`config.mk`:
```
export PLATFORM = ihp-sg13g2
export DESIGN_NAME = uart_rx_frame_counter
export DESIGN_NICKNAME = d
export VERILOG_FILES = /design/src/rtl/uart_rx_pkg.sv /design/src/rtl/uart_rx_sample_window.sv /design/src/rtl/uart_rx_frame_counter.sv
export SDC_FILE = /design/constraint.sdc
export NUM_CORES = 1
export LEC_CHECK = 0
export ABC_AREA = 1
export BUFFER_PORTS_ARGS = -buffer_cell sg13g2_buf_2
export CAP_MARGIN = 10
export CORE_AREA = 22 22 114 94
export CTS_BUF_LIST = sg13g2_buf_4 sg13g2_buf_8
export CTS_CLUSTER_SIZE = 5
export DETAILED_ROUTE_END_ITERATION = 8
export DIE_AREA = 0 0 136 116
export PLACE_DENSITY_LB_ADDON = 0.25
export SLEW_MARGIN = 40
export SYNTH_ARGS = -nofsm -noshare
export SYNTH_HDL_FRONTEND = slang
export SYNTH_SLANG_ARGS = --single-unit
```
`constraint.sdc`:
```
create_clock -name CLK -period 3.1 [get_ports CLK]
set_input_delay 0.62 -clock CLK [delete_from_list [all_inputs] [get_ports CLK]]
set_output_delay 0.62 -clock CLK [all_outputs]
set_load 0.02 [all_outputs]
```
`src/rtl/uart_rx_pkg.sv`:
```
// Shared types and constants for the UART RX frame counter and sampler.
package uart_rx_pkg;

    typedef enum logic [1:0] {IDLE, COUNT, ERR} state_t;

    localparam int MIN_DATA_BITS = 5;
    localparam int MAX_DATA_BITS = 9;
    localparam int MIN_PRESCALE  = 4;

    // Start bit + data + optional parity + one or two stop bits.
    function automatic int frame_len(input logic [3:0] dl, input logic par, input logic s2);
        return 1 + int'(dl) + int'(par) + (s2 ? 2 : 1);
    endfunction

endpackage

```
`src/rtl/uart_rx_sample_window.sv`:
```
// Mid-bit sampling window decode: mid = P>>1, window covers mid-1..mid+1.
module uart_rx_sample_window #(
    parameter int PRESCALE_WIDTH = 6
) (
    input  logic [PRESCALE_WIDTH-1:0] edge_cnt,
    input  logic [PRESCALE_WIDTH-1:0] prescale,
    output logic                      sample_en,
    output logic                      sample_mid
);

    // One extra bit so mid+1 cannot wrap; P >= 4 keeps mid-1 non-negative.
    logic [PRESCALE_WIDTH:0] mid;
    logic [PRESCALE_WIDTH:0] edge_x;

    assign mid    = {1'b0, prescale} >> 1;
    assign edge_x = {1'b0, edge_cnt};

    assign sample_mid = (edge_x == mid);
    assign sample_en  = (edge_x + 1'b1 >= mid) && (edge_x <= mid + 1'b1);

endmodule

```
`src/rtl/uart_rx_frame_counter.sv`:
```
// Edge and bit-position counter for the UART receiver with runtime frame format.
module uart_rx_frame_counter
    import uart_rx_pkg::*;
#(
    parameter int PRESCALE_WIDTH = 6,
    parameter int MIN_DATA_BITS  = uart_rx_pkg::MIN_DATA_BITS,
    parameter int MAX_DATA_BITS  = uart_rx_pkg::MAX_DATA_BITS,
    parameter int BIT_CNT_WIDTH  = 4
) (
    input  logic                      CLK,
    input  logic                      RST,
    input  logic                      enable,
    input  logic [PRESCALE_WIDTH-1:0] Prescale,
    input  logic [3:0]                data_len,
    input  logic                      PAR_EN,
    input  logic                      stop2,
    output logic [BIT_CNT_WIDTH-1:0]  bit_cnt,
    output logic [PRESCALE_WIDTH-1:0] edge_cnt,
    output logic                      sample_en,
    output logic                      sample_mid,
    output logic                      bit_done,
    output logic                      frame_done,
    output logic                      cfg_err
);

    state_t state, state_next;

    logic [PRESCALE_WIDTH-1:0] p_q;
    logic [3:0]                dl_q;
    logic                      par_q;
    logic                      s2_q;
    logic [BIT_CNT_WIDTH-1:0]  last;
    logic                      cfg_ok;
    logic                      edge_wrap;
    logic                      at_last;
    logic                      win_en;
    logic                      win_mid;

    assign cfg_ok = (Prescale >= PRESCALE_WIDTH'(MIN_PRESCALE))
                 && (data_len >= 4'(MIN_DATA_BITS))
                 && (data_len <= 4'(MAX_DATA_BITS));

    assign last      = BIT_CNT_WIDTH'(frame_len(dl_q, par_q, s2_q) - 1);
    // edge_cnt >= P-1 without forming P-1 in a narrower width.
    assign edge_wrap = ({1'b0, edge_cnt} + 1'b1) >= {1'b0, p_q};
    assign at_last   = (bit_cnt >= last);

    always_ff @(posedge CLK) begin
        if (RST) state <= IDLE;
        else     state <= state_next;
    end

    always_comb begin
        state_next = state;
        case (state)
            IDLE:    if (enable) state_next = cfg_ok ? COUNT : ERR;
            COUNT: begin
                if (!enable)                              state_next = IDLE;
                else if (edge_wrap && at_last && !cfg_ok) state_next = ERR;
            end
            ERR:     if (!enable) state_next = IDLE;
            default: state_next = IDLE;
        endcase
    end

    always_ff @(posedge CLK) begin
        if (RST) begin
            bit_cnt    <= '0;
            edge_cnt   <= '0;
            bit_done   <= 1'b0;
            frame_done <= 1'b0;
            cfg_err    <= 1'b0;
            p_q        <= '0;
            dl_q       <= '0;
            par_q      <= 1'b0;
            s2_q       <= 1'b0;
        end else begin
            bit_done   <= 1'b0;
            frame_done <= 1'b0;
            case (state)
                IDLE: begin
                    bit_cnt  <= '0;
                    edge_cnt <= '0;
                    cfg_err  <= 1'b0;
                    if (enable) begin
                        if (cfg_ok) begin
                            p_q      <= Prescale;
                            dl_q     <= data_len;
                            par_q    <= PAR_EN;
                            s2_q     <= stop2;
                            edge_cnt <= PRESCALE_WIDTH'(1);
                        end else begin
                            cfg_err  <= 1'b1;
                        end
                    end
                end
                COUNT: begin
                    if (!enable) begin
                        bit_cnt  <= '0;
                        edge_cnt <= '0;
                    end else if (!edge_wrap) begin
                        edge_cnt <= edge_cnt + 1'b1;
                    end else begin
                        edge_cnt <= '0;
                        bit_done <= 1'b1;
                        if (!at_last) begin
                            bit_cnt <= bit_cnt + 1'b1;
                        end else begin
                            // Frame boundary: pick up any config change made mid-frame.
                            bit_cnt    <= '0;
                            frame_done <= 1'b1;
                            if (cfg_ok) begin
                                p_q   <= Prescale;
                                dl_q  <= data_len;
                                par_q <= PAR_EN;
                                s2_q  <= stop2;
                            end else begin
                                cfg_err <= 1'b1;
                            end
                        end
                    end
                end
                ERR: begin
                    bit_cnt  <= '0;
                    edge_cnt <= '0;
                    if (!enable) cfg_err <= 1'b0;
                end
                default: begin
                    bit_cnt  <= '0;
                    edge_cnt <= '0;
                end
            endcase
        end
    end

    uart_rx_sample_window #(.PRESCALE_WIDTH(PRESCALE_WIDTH)) u_window (
        .edge_cnt   (edge_cnt),
        .prescale   (p_q),
        .sample_en  (win_en),
        .sample_mid (win_mid)
    );

    always_comb begin
        sample_en  = 1'b0;
        sample_mid = 1'b0;
        if (state == COUNT) begin
            sample_en  = win_en;
            sample_mid = win_mid;
        end
    end

endmodule
```
# == Word-level counts from Yosys, hierarchy flattened ==
# Cells that the tools add are included.
# word_totals
inputBits,15
out_inout_bits,15
reg_bits,27
word_cells,101
# classes
add_sub_neg,8
eq_ne,10
n_lt_le_gt_ge,7
n_reduce_logical,14
muxes,49
bitwise,3
# ops
cell,count
$mux W6,7
$mux W4,6
$pmux W6 S2,2
$mux W1,23
$mux W2,6
$ne A2 B2 Y1 const B,6
$pmux W4 S2,1
$add A6 B1 Y7 const B,1
$ge A7 B5 Y1,1
$ge A7 B6 Y1,1
$le A6 B7 Y1,1
$add A5 B1 Y6 const B,1
$add A6 B1 Y6 const B,1
$eq A6 B5 Y1,1
$ge A6 B3 Y1 const B,1
$pmux W2 S3,1
$reduce_and A6 Y1,1
$logic_and A1 B1 Y1,5
$reduce_and A5 Y1,1
$add A1 B4 Y4 const A,1
$add A4 B1 Y4,1
$add A4 B1 Y4 const B,1
$add A4 B2 Y4,1
$ge A4 B3 Y1 const B,1
16 further kinds,19

# == Depth between registers and ports, before layout ==
# Gate-level depths: netlist of the first run.
# depth
depth_word,10
depth_mapped,19
ltp_nobuf,18

# == Cells and area by module ==
# A second synthesis of the first run with hierarchy kept.
# hier_totals
cells_unflattened,283
area_unflattened_um2,3572.6
# modules_own_cells
module,cells_per_inst,seq_area_each_um2,n_inst,area_each_um2
uart_rx_frame_counter,218,1322.7,1,3013.7
uart_rx_sample_window,65,0.0,1,558.8

# == Worst setup path before layout of the first run ==
# OpenSTA, ideal clock, no wires.
# synth_timing
kind,register to output
startpoint,reg edge_cnt[0]
endpoint,out sample_en
t_required_ns,2.480
setup_slack_ns,1.361
arrival_ns,1.119
stages_incl_launch_ff,9
n_path_buf,0
cell_sequence,dfrbpq_1 > nand2_2 > xnor2_1 > inv_1 > o21ai_1 > o21ai_1 > a21oi_1 > o21ai_1 > a221oi_1
# synth_via
elab_chain_len,4
word_cells_on_any_way,5
classes_between,add/sub (1); order compare (2); mux (1); reduce/logical (1)
# synth_rtl
element,line,text
"start, declared",uart_rx_frame_counter.sv:18,"output logic [PRESCALE_WIDTH-1:0] edge_cnt,"
"start signal, assigned",uart_rx_frame_counter.sv:102,edge_cnt <= edge_cnt + 1'b1;
$add A6 B1 Y7,uart_rx_sample_window.sv:19,assign sample_en = (edge_x + 1'b1 >= mid) && (edge_x <= mid + 1'b1);
$ge A7 B5 Y1,uart_rx_sample_window.sv:19,
$logic_and A1 B1 Y1 *,uart_rx_sample_window.sv:19,
$mux W1 *,uart_rx_frame_counter.sv:146,if (state == COUNT) begin
"end, declared",uart_rx_frame_counter.sv:19,"output logic sample_en,"
# Every way passes the cells marked *; elsewhere a longest branch is shown, timed or not.

# == Worst setup path after layout of the first run ==
# Ends and elaborated chain as after synthesis.

==> results of run 1 <==
==> final cells by class <==
type                       count  area [µm²]
inverter                      40         223
sequential                    27        1320
tie                           27         196
clock inverter                 1        5.44
clock buffer                   5        72.6
multi-input combinational    201        1780
timing repair buffer          33         292
fill                         360        2350
==> layout by cell type (no fill, tap or decap) <==
cell type / n
xnor2_1: 4
inv_1: 40
dfrbpq_1: 27
nor2b_2: 2
a221oi_1: 1
inv_4: 1
buf_2: 29
nand3_1: 22
a21oi_1: 10
nor2b_1: 5
nand3b_1: 3
nand2_1: 60
nand2b_1: 1
nor2_1: 36
nor2_2: 22
nor3_1: 3
buf_1: 4
nand4_1: 3
nor4_1: 2
o21ai_1: 11
tiehi: 27
nand2_2: 11
buf_4: 5
xor2_1: 2
a22oi_1: 3
==> layer usage <==
layer	vias up	track usage [%]	wire, µm
Metal5	-	0	0
Metal3	20	10.2	2960
Metal4	0	0	49
Metal2	735	12.2	2810
Metal1	968	-	-
==> power by group through the flow <==
stage,Sequential (µW),Clock (µW),Combinational (µW)
6_report,498,130,93.9
5_1_grt,499,147,107
2_1_floorplan,502,0,74.1
3_3_place_gp,504,0,91.6
3_5_place_dp,504,0,92.8
4_1_cts,498,134,93.3
==> registers in the layout, summed over array words and instances, names as in the netlist <==
register	count
edge_cnt	6
p_q	6
bit_cnt	4
dl_q	4
state	2
bit_done	1
cfg_err	1
frame_done	1
par_q	1
s2_q	1
==> cells by family (layout without fill, tap and decap cells) <==
kind of cell    after synthesis  after routing
buf+inv                      44             79
simple gates                170            170
flops                        27             27
other cells                   1             27
xor+xnor                      6              6
compound gates               25             25
==> worst max-delay path, cell delays in order (launching register included) <==
cell and delay, ps:
dfrbpq_1 290, nand2_2 110, xnor2_1 140, inv_1 80, o21ai_1 100, o21ai_1 60
a21oi_1 70, o21ai_1 90, a221oi_1 140, buf_2 130
==> through the flow <==
| stage | util [%] | setup slack [ps] |
|---|---|---|
| finish | 62.4 | 1060 |
| CTS | 62.4 | 1060 |
| global route | 62.4 | 892 |
| global placement | 61.1 | 1250 |
| detailed placement | 61.1 | 1170 |
| floorplan | - | 1360 |
==> worst paths after layout <==
| check | from | to | cells after the start |
|---|---|---|---|
| max | edge_cnt[0] | sample_en | 9 |
| min | cfg_err | cfg_err | 2 |
| max reg2reg | edge_cnt[0] | dl_q[1] | 19 |
| min reg2reg | cfg_err | cfg_err | 2 |
==> results.yml, run 1 <==
run_status:
  status: "complete, no violations"
die:
  row_count: 18
  fp.dieH_um: 116
  die_w_um: 136
  core-area_mm2: 0.00624
  n_tap_cell: 0
  initial_core_util_pct: 54.8
  die_area_mm2: 0.0158
  io_pins: 30
worst_setup_path:
  arrival_ps: 1420
  rrSetupSlack_ps: 1170
  worstSetupPathType: "reg2out"
  crit_path_max_fanout: 8
  cp-end-kind: "output pin"
  required_ps: 2480
  critPathLaunchType: "register"
power:
  comb_power_share_pct: 13.0
  finalPower_uw: 722
  p_clk_share_pct: 18.0
  p_sw_uw: 137
  cellLeakagePower_uw: 0.158
  power.internal_uw: 585
  power_density_mw_per_mm2: 185
  switching_share_pct: 18.9
  seqPwrFrac_pct: 69.0
  ir_drop_mv: 2.02
placement:
  dpl.hpwl_um: 4850
  portBuffers: 29
  gp_congestion: 0.539
  dp.cells: 328
  placed_area_mm2: 0.00381
detailed_routing:
  vias: 1723
  drtAntennaViolNets: 0
  drt_iter0_markers: 77
  wl_per_cell_um: 17.4
  first_pass_iters: 4
  drt_wl_total_um: 5830
  route.detailed.drc: 0
  routed_via_density: 5.16
yosys:
  ys_warn_count: 1
  synth_top_area_share_pct: 38.7
  netlist_area_mm2: 0.00342
  synth-compound-area-share_pct: 6.95
  synth_most_common_cell: "nand2_1"
  netlist_instances: 273
  synthXorXnorAreaFrac_pct: 2.55
  yosys.area_share.simple_pct: 42.6
  synth.distinct_cells: 25
  synth.yosys.seq_area_share_pct: 38.7
  synth_top_area_cell: "dfrbpq_1"
  synth-seq-cells: 27
  muxShareOfSynthArea_pct: 0
  synthTopCellsByCount: "60 x nand2_1, 39 x inv_1, 36 x nor2_1"
  syn_avg_cell_area_um2: 12.5
  yosys-top-cells-area: "dfrbpq_1 39%, nand2_1 13%, nor2_1 7.6%"
  ys.flop_type: "dfrbpq_1"
  synth_comb_area_leader: "simple AND/OR/NAND/NOR gates"
clock_tree:
  clock-root-buffer: "buf_4"
  ctsLongestPathBuffers: 2
  clk_latency_ps: 190
  cts_tree: "done"
  clk_pin_slew_ps: 50
  cts-resized-gates: 0
  ctsHoldBuffers: 0
  htree_levels: 2
  cts_sinks: 27
  cts_setup_buffers: 0
  cts_inserted_buffers: 5
sta:
  final.setup_skew_ps: 2.96
  hold_viol: 0
  period_share_pct: 65.8
  rsz0062_at_grt: "false"
  max_freq_mhz: 490
  setup-tns-final_ps: 0
  drv_fanout: 0
  fin_hold_ws_ps: 309
  setup_violations: 0
  max_slew_margin_pct: 87.4
  worst-slew-pin-transition_ps: 315
  slew_viol_final: 0
  layout_min_cycle_time_ps: 2040
finish:
  layout.cells.non_filler: 334
  stdcell_area_mm2: 0.00389
  antenna_cells: 0
  drive_above_1_share_pct: 21.0
  fin_nets: 350
  syn_to_final_growth_pct: 13.9
global_route:
  grt_pass1_vias: 1867
  grt_overflow: 0
  antenna_found_initial: 0
  grt_max_degree: 9
  grt_first_pass_wirelength_um: 10200
  grt_use_total_pct: 5.57
run:
  timing.max_cap.violations: 0
worst_hold_path:
  hold_path_class: "reg2reg"
Note: power is estimated with default switching activity, not from simulation.
==> inputs of run 2 (changes only) <==
ABC_AREA = 0   (was 1)
CORE_AREA = 22 22 117 97   (was 22 22 114 94)
DIE_AREA = 0 0 139 119   (was 0 0 136 116)
clock period = 1.71 ns   (was 3.1 ns; I/O delays follow)
==> run 2 against run 1 <==
The run now ends with negative setup slack unresolved; cell count is 1.5% higher; combinational power grew 47%; die area grew 4.8%; non-clock buffer count is 34 higher; sequential share of layout area down 3.5 points; wire length grew 20%; synthesized area increased by 4.4%; critical endpoint unchanged; largest cell class unchanged; largest power group unchanged.
==> results.yml, run 2 <==
run_status:
  status: "finished, violations left"
  violations: "negative setup slack"
global_route:
  grt_overflow: 0
  use_metal3_pct: 9.67
  grt_first_pass_wirelength_um: 10900
  metal2_usage_pct: 13.8
  grt_pass1_vias: 1932
  grt_max_degree: 9
  busiest_layer: "Metal2"
  use_metal4_pct: 0
  grt_use_total_pct: 5.73
  antenna_found_initial: 0
detailed_routing:
  drt_wl_total_um: 6960
  wl_per_cell_um: 20.5
  route.detailed.drc: 0
  drt_iter0_markers: 144
  routed_via_density: 5.71
  vias: 1936
  first_pass_iters: 4
  drtAntennaViolNets: 0
power:
  cellLeakagePower_uw: 0.169
  switching_share_pct: 17.1
  seqPwrFrac_pct: 69.6
  comb_power_share_pct: 10.9
  p_sw_uw: 216
  ir_drop_mv: 2.88
  power.internal_uw: 1050
  power_density_mw_per_mm2: 291
  p_clk_share_pct: 19.5
die:
  die_w_um: 139
  die_area_mm2: 0.0165
  n_tap_cell: 0
  core-area_mm2: 0.00679
  io_pins: 30
  initial_core_util_pct: 52.5
  fp.dieH_um: 119
  row_count: 19
worst_setup_path:
  cp-end-kind: "output pin"
  crit-reg2reg-launch: "edge_cnt[0]"
  required_ps: 1370
  crit_path_max_fanout: 6
  arrival_ps: 1420
  crit_family: "compound AO/OA/AOI/OAI gates"
  worst-path-buf-inv: 3
  cp-startpoint: "edge_cnt[1]"
  cpMaxStageDelayCell: "dfrbpq_2"
  slowest_delay_ps: 220
  worstSetupPathType: "reg2out"
  critPathLaunchType: "register"
  cp_cell_sequence: "nand2b_2, buf_8, nand2_2, a21oi_2, nor3_2, o21ai_1, buf_1, nand2_2, a221oi_1, nor3_2, buf_2"
finish:
  fillers: 377
  syn_to_final_growth_pct: 22.2
  reg_top3: "edge_cnt (6), p_q (6)"
  layout.cells.non_filler: 339
  fin_nets: 353
  antenna_cells: 0
  drive_above_1_share_pct: 18.3
  final_cell_mix: "32 x buf_2, 32 x buf_1, 28 x nor2b_1, 27 x tiehi, 24 x nor2_1"
  stdcell_area_mm2: 0.00436
sta:
  worst-slew-pin-transition_ps: 241
  max_freq_mhz: 568
  rsz0062_at_grt: "true"
  setup_ws_ps: -49.9
  max_slew_margin_pct: 90.4
  drv_fanout: 0
  layout_min_cycle_time_ps: 1760
  final.setup_skew_ps: 5.98
  slew_viol_final: 0
  period_share_pct: 103
  setup_violations: 6
  hold_viol: 0
yosys:
  synthTopCellsByCount: "29 x nor2b_1, 27 x dfrbpq_1, 24 x nor2_1"
  syn_avg_cell_area_um2: 14.3
  ys_warn_count: 1
  netlist_area_mm2: 0.00357
  synth.distinct_cells: 34
  synth_top_area_share_pct: 37.1
  synth_top_area_cell: "dfrbpq_1"
  ys.flop_type: "dfrbpq_1"
  netlist_instances: 249
  yosys-top-cells-area: "dfrbpq_1 37%, nor2b_1 7.4%, nor2_1 4.9%"
  synth_most_common_cell: "nor2b_1"
  synth-seq-cells: 27
  synth.yosys.seq_area_share_pct: 37.1
placement:
  dp.cells: 321
  gp_congestion: 0.491
  placed_area_mm2: 0.00408
  dpl.hpwl_um: 5500
  portBuffers: 29
clock_tree:
  clock-root-buffer: "buf_4"
  ctsLongestPathBuffers: 2
  cts_tree: "done"
  clk_pin_slew_ps: 50
  ctsHoldBuffers: 0
  clk_latency_ps: 200
  cts_sinks: 27
  htree_levels: 2
  cts_inserted_buffers: 5
run:
  timing.max_cap.violations: 0
worst_hold_path:
  hold_path_class: "reg2reg"
  hp-start: "cfg_err"
## run 2: changes by cell type after synthesis, moves of 11 or more
cell	before	now
inv_1	39	16
nor2_1	36	24
nor2b_1	5	29
nand2_1	60	17
nor2_2	22	0
nand3_1	22	5
nand2_2	11	0
## run 2: per-stage QoR
step           TNS, ps  power (µW)  setup slack, ps  hold slack (ps)  utilization, %
3_5_place_dp         0        1020             37.9              302            60.1
3_3_place_gp         0        1020             74.2              296            60.1
6_report          -115        1270            -49.9              307            64.1
5_1_grt          -1740        1310             -191              328            64.1
2_1_floorplan        0         990             7.17              319               -
4_1_cts          -58.6        1270            -58.6              314            62.7
## run 2: cells by family after synthesis
logic type             Yosys count  share of synthesized area, %
other                            1                         0.204
flip-flops                      27                          37.1
buffers and inverters           27                          6.97
AO/OA/AOI/OAI                   55                          16.4
XOR/XNOR                         9                          3.66
multiplexers                    11                          5.70
AND/OR/NAND/NOR                119                          29.9
## run 2: timing repair
| action | in CTS | in global routing |
|---|---|---|
| cloned | 0 | 0 |
| setup buffers | 9 | 1 |
| gates resized for setup | 7 | 15 |
| setup endpoints to repair | 1 | 26 |
| endpoints found under the hold margin | 0 | 0 |
| pin swaps | 6 | 6 |
## run 2: layout make-up
class | count | area (µm²) | share of cell area (%)
inverters | 16 | 87.1 | 2.00
clock buffers | 5 | 72.6 | 1.67
repair buffers | 67 | 584 | 13.4
clock inverters | 3 | 16.3 | 0.375
multi-input cells | 194 | 2070 | 47.5
flip-flops and latches | 27 | 1330 | 30.5
tie cells | 27 | 196 | 4.50
## run 2: power groups by stage
| stage | clock network [µW] | registers, µW | logic (µW) |
|---|---|---|---|
| 3_3_place_gp | 0 | 895 | 127 |
| 6_report | 247 | 883 | 138 |
| 3_5_place_dp | 0 | 895 | 128 |
| 5_1_grt | 278 | 883 | 151 |
| 2_1_floorplan | 0 | 894 | 96.4 |
| 4_1_cts | 256 | 882 | 131 |
## run 2: worst paths after layout
kind	end	slack [ps]	cells after the start
hold / removal	cfg_err	310	2
setup reg to reg	p_q[1]	-20	10
hold reg to reg	cfg_err	310	2
setup / recovery	sample_en	-50	11
## run 2: worst min-delay path, cell delays in order, from the launching register on
cell and delay, ps:
dfrbpq_1 180, nand2b_1 40, a21oi_1 50
## run 2: layer usage
metal   wire length [µm]  up-vias
Metal5                 0        -
Metal2              3620      852
Metal1                 -     1036
Metal4               168        0
Metal3              3170       48
==> inputs of run 3 (changes only) <==
CELL_PAD_IN_SITES_DETAIL_PLACEMENT = 1   (was default)
CELL_PAD_IN_SITES_GLOBAL_PLACEMENT = 2   (was default)
CORE_AREA = 22 22 142 115   (was 22 22 117 97)
DIE_AREA = 0 0 164 137   (was 0 0 139 119)
==> run 3 against run 2 <==
The flow still finishes with violations (negative setup slack); via count is 0.88% higher; largest power group unchanged; highest routed layer unchanged; register-to-register slack better by 70 ps; clock skew hardly changed; power is 1.2% higher; setup slack worse by 86 ps; wire length is 14% higher; die area is 36% higher; non-clock buffer count is 11 higher; core utilization is 23 points lower.
==> results.yml, run 3 (synthesis gave the netlist of run 2 again) <==
sta:
  setup_ws_ps: -136
  rsz0062_at_grt: "true"
  worst-slew-pin-transition_ps: 268
  max_freq_mhz: 542
  setup-tns-final_ps: -136
  max_slew_margin_pct: 89.3
  slew_viol_final: 0
  drv_fanout: 0
  setup_violations: 1
  period_share_pct: 108
  fin_hold_ws_ps: 312
  final.setup_skew_ps: 6.22
  hold_viol: 0
  layout_min_cycle_time_ps: 1850
clock_tree:
  clk_pin_slew_ps: 50
  clk_latency_ps: 200
  clock-root-buffer: "buf_4"
  htree_levels: 2
  ctsLongestPathBuffers: 2
  cts_inserted_buffers: 5
  cts_sinks: 27
  cts_tree: "done"
placement:
  dpl.hpwl_um: 6250
  gp_congestion: 0.516
  portBuffers: 29
  dp.cells: 325
  placed_area_mm2: 0.00413
power:
  cellLeakagePower_uw: 0.381
  power_density_mw_per_mm2: 286
  finalPower_uw: 1280
  ir_drop_mv: 6.20
detailed_routing:
  wirelength_metal2_um: 3950
  first_pass_iters: 4
  wl_per_cell_um: 22.8
  routed_via_density: 5.58
  drt_wl_total_um: 7960
  drtAntennaViolNets: 0
  dr_wl_metal3_um: 3940
  vias: 1953
  wl_metal4_um: 75
  route.detailed.drc: 0
  drt_iter0_markers: 85
global_route:
  grt_pass1_vias: 2064
  grt_max_degree: 9
  grt_use_total_pct: 4.76
  antenna_found_initial: 0
  grt_overflow: 0
  grt_first_pass_wirelength_um: 12500
finish:
  syn_to_final_growth_pct: 26.1
  stdcell_area_mm2: 0.00449
  antenna_cells: 0
  final_common_cell: "buf_1"
  fillers: 814
  fin_nets: 364
  layout.cells.non_filler: 350
  final_cell_mix: "37 x buf_1, 36 x buf_2, 27 x tiehi, 26 x nor2b_1, 24 x nor2_1"
  reg_top3: "edge_cnt (6), p_q (6)"
  drive_above_1_share_pct: 20.9
run:
  timing.max_cap.violations: 0
worst_setup_path:
  worstSetupPathType: "reg2out"
  required_ps: 1370
  cp-end-kind: "output pin"
  reg2reg_to: "p_q[3]"
  crit_path_max_fanout: 7
  ff2ff_path_depth: 12
  critPathLaunchType: "register"
  rrSetupSlack_ps: 50
  crit-reg2reg-launch: "edge_cnt[0]"
  arrival_ps: 1500
die:
  initial_core_util_pct: 32.9
  die_area_mm2: 0.0225
  core-area_mm2: 0.0108
  io_pins: 30
  row_count: 24
  die_w_um: 164
  fp.dieH_um: 137
  n_tap_cell: 0
worst_hold_path:
  min_path_cells: 2
  hold_path_class: "reg2reg"
  min_to: "cfg_err"
  hp-start: "cfg_err"
run_status:
  status: "finished, violations left"
  violations: "negative setup slack"
## run 3: stage by stage
stage	setup WS, ps	util [%]
floorplan	7.17	-
global placement	11.0	38.1
detailed placement	0.686	38.1
CTS	-112	39.5
global route	-302	41.4
finish	-136	41.4
## run 3: worst max-delay path: stages (launching register included)
cell and delay [ps]:
dfrbpq_2 210, buf_8 80, nand2b_2 120, nor4_2 160, nor2b_1 70, nor3_2 90, o21ai_1 120, o21ai_1 120
a221oi_1 120, nor3_2 100, buf_2 110
## run 3: how the worst max path moves through the flow
stage / from / to / slack [ps] / cells after the start
6_report: edge_cnt[0] / sample_en / -140 / 10
5_1_grt: edge_cnt[0] / sample_en / -300 / 10
4_1_cts: edge_cnt[0] / sample_en / -110 / 10
3_5_place_dp: dl_q[0] / dl_q[1] / 0.7 / 10
3_3_place_gp: edge_cnt[0] / sample_en / 10 / 10
2_1_floorplan: edge_cnt[3] / dl_q[0] / 7 / 10
## run 3: report_power, final
group / switching (µW) / internal (µW)
sequential: 11.1 / 873
clock: 141 / 114
combinational: 75.0 / 69.6
total: 227 / 1060
## run 3: what timing repair did
item                                   4_1_cts  5_1_grt
gates resized for setup                     10       21
pin swaps                                    3       14
hold buffers                                 0        0
setup buffers                                1       16
endpoints found under the hold margin        0        0
setup endpoints to repair                   11       22
## run 3: layout make-up
cell class | count | area [µm²] | area share, %
multi-input cells | 194 | 2080 | 46.4
flip-flops and latches | 27 | 1330 | 29.7
repair buffers | 78 | 704 | 15.7
tie cells | 27 | 196 | 4.36
inverters | 16 | 87.1 | 1.94
clock buffers | 5 | 72.6 | 1.61
clock inverters | 3 | 16.3 | 0.363
## run 3: per-layer routing
layer	GRT usage [%]	vias up	share of wire, %
Metal5	0	-	0
Metal4	0	0	0.94
Metal3	8.83	23	49
Metal2	10.3	867	50
Metal1	-	1063	-
